## src/rtl/sipo_rx.sv

```systemverilog
// Serial-in parallel-out receiver: assembles MSB-first bits into WIDTH-bit words
// and presents them on a held output with a valid/ack handshake and sticky overrun.
module sipo_rx #(
    parameter int WIDTH = 4,
    localparam int CNT_W = $clog2(WIDTH) + 1
) (
    input  logic             clk,
    input  logic             rst,
    input  logic             sin,
    input  logic             sin_en,
    input  logic             frame_sync,
    input  logic             dout_ack,
    input  logic             ovr_clr,
    output logic [WIDTH-1:0] dout,
    output logic             dout_valid,
    output logic             overrun,
    output logic             busy,
    output logic [CNT_W-1:0] bit_cnt
);

    // Handshake: a word transfers on any rising edge where dout_valid=1 and
    // dout_ack=1; dout_ack is ignored while dout_valid=0, and dout holds after transfer.

    typedef enum logic {
        IDLE  = 1'b0,
        SHIFT = 1'b1
    } state_t;

    localparam logic [CNT_W-1:0] LAST_BIT = CNT_W'(WIDTH - 1);

    state_t           state;
    logic [WIDTH-1:0] sr;
    logic             word_done;
    logic [WIDTH-1:0] word;

    // frame_sync overrides any completion that would otherwise happen this edge
    assign word_done = sin_en && !frame_sync && (bit_cnt == LAST_BIT);
    assign word      = {sr[WIDTH-2:0], sin};
    assign busy      = (state == SHIFT);

    always_ff @(posedge clk or posedge rst) begin
        if (rst) begin
            state      <= IDLE;
            sr         <= '0;
            bit_cnt    <= '0;
            dout       <= '0;
            dout_valid <= 1'b0;
            overrun    <= 1'b0;
        end else begin
            if (frame_sync) begin
                if (sin_en) begin
                    sr      <= {{(WIDTH-1){1'b0}}, sin};
                    bit_cnt <= CNT_W'(1);
                    state   <= SHIFT;
                end else begin
                    sr      <= '0;
                    bit_cnt <= '0;
                    state   <= IDLE;
                end
            end else if (sin_en) begin
                sr <= word;
                if (word_done) begin
                    bit_cnt <= '0;
                    state   <= IDLE;
                end else begin
                    bit_cnt <= bit_cnt + CNT_W'(1);
                    state   <= SHIFT;
                end
            end

            if (ovr_clr) begin
                overrun <= 1'b0;
            end

            // A completion landing on a held, unacknowledged word is dropped
            if (word_done) begin
                if (!dout_valid || dout_ack) begin
                    dout       <= word;
                    dout_valid <= 1'b1;
                end else begin
                    overrun <= 1'b1;
                end
            end else if (dout_valid && dout_ack) begin
                dout_valid <= 1'b0;
            end
        end
    end

endmodule

```

## config.mk

```make
export PLATFORM = ihp-sg13g2
export DESIGN_NAME = sipo_rx
export DESIGN_NICKNAME = d
export VERILOG_FILES = /design/src/rtl/sipo_rx.sv
export SDC_FILE = /design/constraint.sdc
export NUM_CORES = 1
export LEC_CHECK = 0
export ABC_AREA = 1
export BUFFER_PORTS_ARGS = -buffer_cell sg13g2_buf_2
export CORE_AREA = 30 30 93 96
export DETAILED_ROUTE_END_ITERATION = 10
export DIE_AREA = 0 0 123 126
export SLEW_MARGIN = 25
export SYNTH_ARGS = -nofsm -noshare
export SYNTH_HDL_FRONTEND = slang
export SYNTH_SLANG_ARGS = --single-unit
```

## constraint.sdc

```tcl
create_clock -name clk -period 1.1 [get_ports clk]
set_clock_uncertainty 0.2 [all_clocks]
set_input_delay 0.055 -clock clk [delete_from_list [all_inputs] [get_ports clk]]
set_output_delay 0.055 -clock clk [all_outputs]
set_load 0.005 [all_outputs]
```

# After elaboration in Yosys (flattened, before gate mapping)

Cells that the tools add are included.

Register bits: 13
Latch bits: 0
RAM bits: 0
Memory bits (read-only): 0
Input bits: 7
Output and inout bits: 10
Logic and storage cells: 36
Memories kept: 0

$add $sub $neg: 1
Multipliers: 0
Divide/modulo/power cells: 0
Order comparisons: 0
Eq/ne operators: 2
Shift-type cells: 0
Multiplexer cells: 17
Bitwise operators: 0
Reductions and logical operators: 10

Operators with widths:

| kind                                                                    | number |
|---|---|
| 3-bit 2-to-1 mux                                                        | 5 |
| 1-bit 2-to-1 mux                                                        | 12 |
| 2-bit AND reduction                                                     | 2 |
| 2-bit nonzero test                                                      | 2 |
| 3-bit by 1-bit adder with 3-bit output, second input constant           | 1 |
| 3-bit by 2-bit == test with 1-bit output, second input constant         | 1 |
| 1-bit logical AND                                                       | 3 |
| 1-bit zero test                                                         | 2 |
| 2-bit by 1-bit inequality test with 1-bit output, second input constant | 1 |
| 1-bit logical OR                                                        | 1 |

# Logic depth before layout (Yosys ltp)

Gate-level depths: netlist of the first run.

Depth in word-level cells: 6
Gate-level depth with buffers: 5
Depth with buffers taken out: 5

# Worst setup path before layout of the first run

No wires, ideal clock.

Kind: register -> register
From: register bit_cnt[0]
To: register dout[0]
Library setup time: 120 ps
Arrival time: 597 ps
Required time: 780 ps
Slack: 183 ps
Stages on the path, launching flop included: 6
Path buffers: 0
Period minus slack after synthesis: 917 ps
Cell sequence: dfrbpq_1 nand2_2 nor2b_2 nand3_1 nand2_1 nand2_1

Cells in the longest elaborated chain, start to end: 3

RTL lines:

| item                                     | RTL line | text |
|---|---|---|
| start: declaration                       | 18       | `output logic [CNT_W-1:0] bit_cnt` |
| start signal: assignment                 | 66       | `bit_cnt <= bit_cnt + CNT_W'(1);` |
| 3-bit by 2-bit == test with 1-bit output | 37       | `assign word_done = sin_en && !frame_sync && (bit_cnt == LAST_BIT);` |
| 1-bit logical AND                        | 37       |  |
| 2-bit AND reduction (no source line)     | n/a      |  |
| end signal: assignment                   | 78       | `dout <= word;` |
| end: declaration                         | 14       | `output logic [WIDTH-1:0] dout,` |

No other way between the ends.
A chain may end at the register's enable or synchronous reset.

# Worst setup path in the final report of the first run

From: input frame_sync
To: register dout[0]

Cells in the longest elaborated chain, start to end: 4

RTL lines:

| item                                 | RTL line | text |
|---|---|---|
| start: declaration                   | 11       | `input logic frame_sync,` |
| 1-bit zero test                      | 37       |  |
| 1-bit logical AND (2 in series)      | 37       |  |
| 2-bit AND reduction (no source line) | n/a      |  |

No other way between the ends.

==> impl_metrics.py, run 1 <==
metrics = {
    "global_routing": {
        "grt_pass1_wl_um": 3225,
        "grt-ovfl-total": 0,
        "antenna_found_initial": 0,
        "grt_pass1_vias": 503,
        "gr-usage-all-layers_pct": 1.952,
        "grt_max_degree": 9,
    },
    "floorplanning": {
        "die_x_um": 123,
        "coreArea_um2": 4010,
        "die_area_um2": 15500,
        "initial_core_util_pct": 25.07,
        "io_pins": 17,
        "die_y_um": 126,
        "taps": 0,
        "rows": 17,
    },
    "logic_synthesis": {
        "yosys.area.top_type": "dfrbpq_1",
        "synth_area_leaders": "dfrbpq_1 (63%), nand2_1 (9.4%), inv_1 (4.9%)",
        "syn_nets": 65,
        "yosysSeqAreaShare_pct": 63.36,
        "synth_seq_cells": 13,
        "synth.distinct_cells": 14,
        "post-synth-top-area-fraction_pct": 63.36,
        "ys_warn_count": 1,
        "syn_avg_cell_area_um2": 17.33,
        "synth_cells": 58,
        "syn_area_um2": 1005,
    },
    "clocking": {
        "insertion_delay_ns": 0.18,
        "cts.sinks": 13,
        "h-tree-depth": 1,
        "root_buffer": "buf_2",
        "clk_pin_slew_ns": 0.08,
        "clockBufferDepth": 2,
        "numCtsBuffers": 3,
        "cts_tree": "built",
    },
    "critical_path": {
        "critPathArrivalTime_ns": 0.91,
        "cp_num_cells": 7,
        "r2r_start": "bit_cnt[0]",
        "reg2regPathDepth": 6,
        "crit_slowest_cell": "dlygate4sd3_1",
        "cp-start-kind": "input pin",
        "crit_top_cell": "nand2_1",
        "required_ns": 0.97,
        "reg2reg_slack_ns": 0.09,
        "crit_path_max_incr_delay_ns": 0.36,
        "critPathKind": "in2reg",
        "crit_end": "dout[0]",
        "crit_chain": "dlygate4sd3_1, buf_2, nor2_2, nand3_1, buf_4, nand2_1, nand2_1",
        "path_max_fanout": 6,
        "cpLargestDelayFamily": "buffers and inverters",
        "startpoint": "frame_sync",
        "regToRegEndpoint": "dout[0]",
        "crit_path_end_kind": "flip-flop",
        "cp_num_buf_inv": 3,
    },
    "status": {
        "run_status": "finished with violations",
        "violations": "negative hold slack",
    },
    "cells_and_area": {
        "syn_to_final_growth_pct": 31.05,
        "nets": 94,
        "layout-drive-gt1-share_pct": 30.23,
        "num_antenna_cells": 0,
        "final_area_um2": 1317,
        "final-instance-count-excl-fill": 86,
    },
    "place": {
        "post_dp_cell_area_um2": 1165,
        "place.gp.congestion": 0.4928,
        "port_buffers": 16,
        "hpwlAfterDp_um": 1667,
        "placed_cells": 75,
    },
    "detailed_routing": {
        "drt_drc_violations_left": 0,
        "drt_wl_total_um": 2049,
        "first_pass_iters": 4,
        "dr_total_vias": 445,
        "vias_per_cell": 5.174,
        "drt_iter0_drc": 15,
        "wl_per_cell_um": 23.83,
        "ant_nets": 0,
    },
    "timing": {
        "worst_pin_slew_ns": 0.1701,
        "report.final.slew_viol_count": 0,
        "drv_fanout": 0,
        "finalSetupViolCount": 0,
        "rsz0062_at_grt": "false",
        "finalCritPeriodShare_pct": 94.92,
        "max_clock_freq_mhz": 957.7,
        "finalCriticalPeriod_ns": 1.044,
        "whs_ns": -0.1318,
        "tns_ns": 0,
        "max-slew-margin-rel_pct": 93.22,
        "hold_viol": 9,
    },
    "min_path": {
        "worstHoldPathType": "in2reg",
        "holdPathStages": 2,
    },
    "pwr": {
        "peakVddDrop_mv": 2.198,
        "power_uw": 961.9,
        "power.density_nw_per_um2": 730.3,
        "p_leak_nw": 172.7,
    },
    "run": {
        "drv_cap": 0,
    },
}
==> cells in the final DEF, fill, tap and decap left out <==
cell           Yosys  final
nand2b_1           1      1
nor2b_2            1      2
nand4_1            4      4
nor2_2             1      1
buf_4              0      2
buf_2              0     19
a21oi_1            3      3
dfrbpq_1          13     13
a21o_1             1      1
o21ai_1            5      5
nand2_1           13     12
nor2_1             1      1
nand3_1            3      3
inv_1              9     10
nand2_2            1      2
dlygate4sd3_1      0      6
nor2b_1            2      1
==> cell families after synthesis <==
kind of cell | after synthesis | share of synthesized area [%]
AO/OA/AOI/OAI | 9 | 8.484
AND/OR/NAND/NOR | 27 | 23.29
flip-flops | 13 | 63.36
buffers and inverters | 9 | 4.874
==> where the power goes <==
group / switching [mW] / internal (mW)
Clock: 0.0983 / 0.0577
Combinational: 0.0460 / 0.0554
Sequential: 0.0171 / 0.687
Total: 0.161 / 0.800
==> sequential cells by signal, indices dropped and copies added, names as in the netlist <==
| name | cells |
|---|---|
| bit_cnt | 3 |
| busy | 1 |
| dout | 4 |
| dout_valid | 1 |
| overrun | 1 |
| sr | 3 |
==> routing by layer <==
metal   routed length (um)  GRT usage, %
Metal5                   0             0
Metal4                  10             0
Metal3                 955         3.242
Metal2                1084         4.751
==> synth_stat cells (all sizes together) <==
| master | count |
|---|---|
| inv | 9 |
| nand4 | 4 |
| o21ai | 5 |
| nor2 | 2 |
| nor2b | 3 |
| a21o | 1 |
| nand2 | 14 |
| dfrbpq | 13 |
| a21oi | 3 |
| nand3 | 3 |
| nand2b | 1 |
==> stage by stage <==
step / setup WS [ns] / utilization [%] / hold slack (ns)
floorplan: 0.1829 / - / -0.06940
global placement: 0.1424 / 29.05 / 0.003657
detailed placement: 0.07754 / 29.05 / 0.003626
CTS: 0.03274 / 31.90 / -0.1389
global route: 0.001424 / 32.85 / -0.1430
finish: 0.05588 / 32.85 / -0.1318
==> final cells by class <==
class	instances	area (um2)
multi-input cells	36	326.6
clock inverters	1	5.443
clock buffers	3	27.22
flip-flops and latches	13	636.9
fillers	278	2693
inverters	9	48.99
repair buffers	24	272.2
==> worst reg2reg max path, delay by kind of cell, from the launching register on <==
kind                   cells  stage delay, ns
buffers and inverters      1            0.10
flip-flops                 1            0.25
AND/OR/NAND/NOR            5            0.35
==> worst min-delay path by stage <==
stage / startpoint / endpoint / slack, ns
floorplan: sin_en / sr[2] / -0.07
global placement: ovr_clr / overrun / 0.004
detailed placement: ovr_clr / overrun / 0.004
CTS: sin_en / sr[2] / -0.14
global route: sin_en / sr[2] / -0.14
finish: sin_en / sr[2] / -0.13
==> what timing repair did <==
action                                 in CTS  in global routing
setup buffers                               0                  1
hold buffers                                5                  1
endpoints found under the hold margin      13                  8
resized for setup                           0                  2
setup endpoints to repair                   0                  5
Note: power is estimated with default switching activity, not from simulation.
==> run 2: changes to the inputs <==
- ABC_AREA: 1 -> 0
- CTS_BUF_LIST: unset -> sg13g2_buf_4
==> run 2 against run 1 <==
  * Utilization increased by 0.77 points
  * Critical path depth decreased by 3
  * The run now ends clean
  * Fmax decreased by 4.1%
==> impl_metrics.py, run 2 <==
metrics = {
    "status": {
        "run_status": "complete, no violations",
    },
    "logic_synthesis": {
        "synth-simple-area-share_pct": 17.52,
        "syn_avg_cell_area_um2": 22.78,
        "ys_warn_count": 1,
        "synth.most_common_cell": "dfrbpq_1",
        "synth_area_leaders": "dfrbpq_1 (62%), mux2_1 (7.1%), nand2b_1 (5.3%)",
        "synth.distinct_cells": 17,
        "synth_seq_cells": 13,
        "synth_compound_area_share_pct": 3.540,
        "synth_comb_area_leader": "simple AND/OR/NAND/NOR gates",
        "yosys.area.top_type": "dfrbpq_1",
        "ys.flop_type": "dfrbpq_1",
        "yosysSeqAreaShare_pct": 62.12,
        "post-synth-top-area-fraction_pct": 62.12,
        "synthXorXnorAreaFrac_pct": 2.832,
        "synth_cells": 45,
        "synth.area.mux_share_pct": 9.027,
        "synth_common_cells": "dfrbpq_1 (13), nand2b_1 (6), nand2_1 (5)",
        "syn_nets": 52,
        "syn_area_um2": 1025,
    },
    "floorplanning": {
        "die_area_um2": 15500,
        "taps": 0,
        "die_x_um": 123,
        "coreArea_um2": 4010,
        "rows": 17,
        "die_y_um": 126,
        "io_pins": 17,
        "initial_core_util_pct": 25.57,
    },
    "clocking": {
        "cts.sinks": 13,
        "clockBufferDepth": 2,
        "numCtsBuffers": 3,
        "insertion_delay_ns": 0.17,
        "cts_tree": "built",
        "clk_pin_slew_ns": 0.05,
        "h-tree-depth": 1,
        "root_buffer": "buf_4",
    },
    "pwr": {
        "power.density_nw_per_um2": 782.5,
        "p_leak_nw": 173.5,
        "power_mw": 1.055,
        "peakVddDrop_mv": 5.703,
    },
    "timing": {
        "hold_viol": 0,
        "max-slew-margin-rel_pct": 93.81,
        "tns_ns": 0,
        "max_clock_freq_mhz": 918.1,
        "rsz0062_at_grt": "true",
        "worst_pin_slew_ns": 0.1552,
        "finalSetupViolCount": 0,
        "finalCriticalPeriod_ns": 1.089,
        "drv_fanout": 0,
        "finalCritPeriodShare_pct": 99.02,
        "post-route-worst-setup-slack_ns": 0.01082,
        "report.final.slew_viol_count": 0,
    },
    "cells_and_area": {
        "regMostFlops": "dout",
        "nets": 87,
        "syn_to_final_growth_pct": 31.50,
        "layout_common_cells": "buf_2 (18), dfrbpq_1 (13), nand2b_1 (6), dlygate4sd3_1 (6), buf_1 (6)",
        "largest_reg_flops": 4,
        "num_antenna_cells": 0,
        "fill_cells": 263,
        "final_common_cell": "buf_2",
        "fin_util_pct": 33.62,
        "layout-drive-gt1-share_pct": 31.65,
        "reg.largest.list": "dout: 4 flops, bit_cnt: 3 flops, sr: 3 flops",
    },
    "run": {
        "drv_cap": 0,
    },
    "detailed_routing": {
        "vias_per_cell": 5.165,
        "drt_wl_total_um": 2025,
        "wl_per_cell_um": 25.63,
        "drt_iter0_drc": 20,
        "first_pass_iters": 4,
        "ant_nets": 0,
        "dr_total_vias": 408,
        "drt_drc_violations_left": 0,
    },
    "global_routing": {
        "grt_pass1_vias": 442,
        "gr-usage-all-layers_pct": 1.862,
        "grt_pass1_wl_um": 3067,
        "grt-ovfl-total": 0,
        "grt_max_degree": 9,
        "antenna_found_initial": 0,
    },
    "critical_path": {
        "regToRegEndpoint": "dout[3]",
        "startpoint": "bit_cnt[0]",
        "crit_path_end_kind": "flip-flop",
        "critPathArrivalTime_ns": 0.95,
        "required_ns": 0.96,
        "path_max_fanout": 3,
        "cp-start-kind": "flip-flop",
        "critPathKind": "reg2reg",
        "reg2regPathDepth": 4,
        "reg2reg_slack_ns": 0.01,
        "r2r_start": "bit_cnt[0]",
    },
    "place": {
        "port_buffers": 16,
        "hpwlAfterDp_um": 1576,
        "place.gp.congestion": 0.4799,
        "place_ws_ns": 0.007684,
    },
    "min_path": {
        "worstHoldPathType": "in2async",
    },
}
-- run 2: cell types whose count changed in the layout (fill, tap and decap cells not counted), moves of 2 or more --
cell	delta
nor2b_2	-2
nand2_2	-2
inv_1	-8
nand3_1	-2
o21ai_1	-3
nor2b_1	+2
nand4_1	-4
nand2b_1	+5
nand2_1	-7
mux2_1	+4
buf_4	+2
buf_1	+6
-- run 2: cells by family (layout without fill, tap and decap cells) --
logic type	Yosys count	after routing
simple gates	19	19
compound gates	4	4
flops	13	13
mux	5	5
buf+inv	2	36
xor+xnor	2	2
-- run 2: repair_timing --
action,in CTS,in global routing
pin swaps,1,2
setup endpoints to repair,4,3
hold endpoints to repair,8,0
hold buffers,6,0
gates resized for setup,0,1
setup buffers,2,1
-- run 2: worst max-delay path by stage --
stage	slack [ns]	depth (start not counted)	to
floorplan	0.02	3	dout[1]
global placement	0.03	3	dout[2]
detailed placement	0.008	3	dout[3]
CTS	0.02	5	sr[0]
global route	-0.03	4	dout[1]
finish	0.01	4	dout[3]
-- run 2: layout make-up --
cell class	instances	area, um2	share of cell area, %
clock buffers	3	43.55	3.230
clock inverters	1	5.443	0.4038
inverters	1	5.443	0.4038
multi-input cells	30	337.5	25.03
flip-flops and latches	13	636.9	47.24
repair buffers	31	319.3	23.69
-- run 2: per-layer routing --
metal | part of all wire (%) | vias to the layer above | track usage, % | routed length [um]
Metal2 | 55 | 179 | 4.512 | 1110
Metal3 | 45 | 2 | 3.107 | 907
Metal4 | 0.35 | 0 | 0 | 7
Metal1 | - | 227 | - | -
Metal5 | 0 | - | 0 | 0
-- run 2: power breakdown --
| part | internal [mW] | total, mW | switching (mW) |
|---|---|---|---|
| logic | 0.0829 | 0.132 | 0.0487 |
| registers | 0.707 | 0.724 | 0.0173 |
| clock network | 0.103 | 0.199 | 0.0956 |
-- run 2: stage by stage --
stage | instances | hold slack, ns | area [um2]
after floorplan | 45 | -0.09228 | 1025
after global placement | 66 | 0.02553 | 1172
after detailed placement | 66 | 0.02955 | 1172
after CTS | 78 | 0.005310 | 1335
after global routing | 79 | 0.02103 | 1348
final | 79 | 0.001625 | 1348
-- run 2: worst max-delay path: stages (launching register included) --
cell and delay [ns]:
dfrbpq_1 0.19, nand3_1 0.14, nor4_2 0.16, buf_2 0.13, mux2_1 0.15
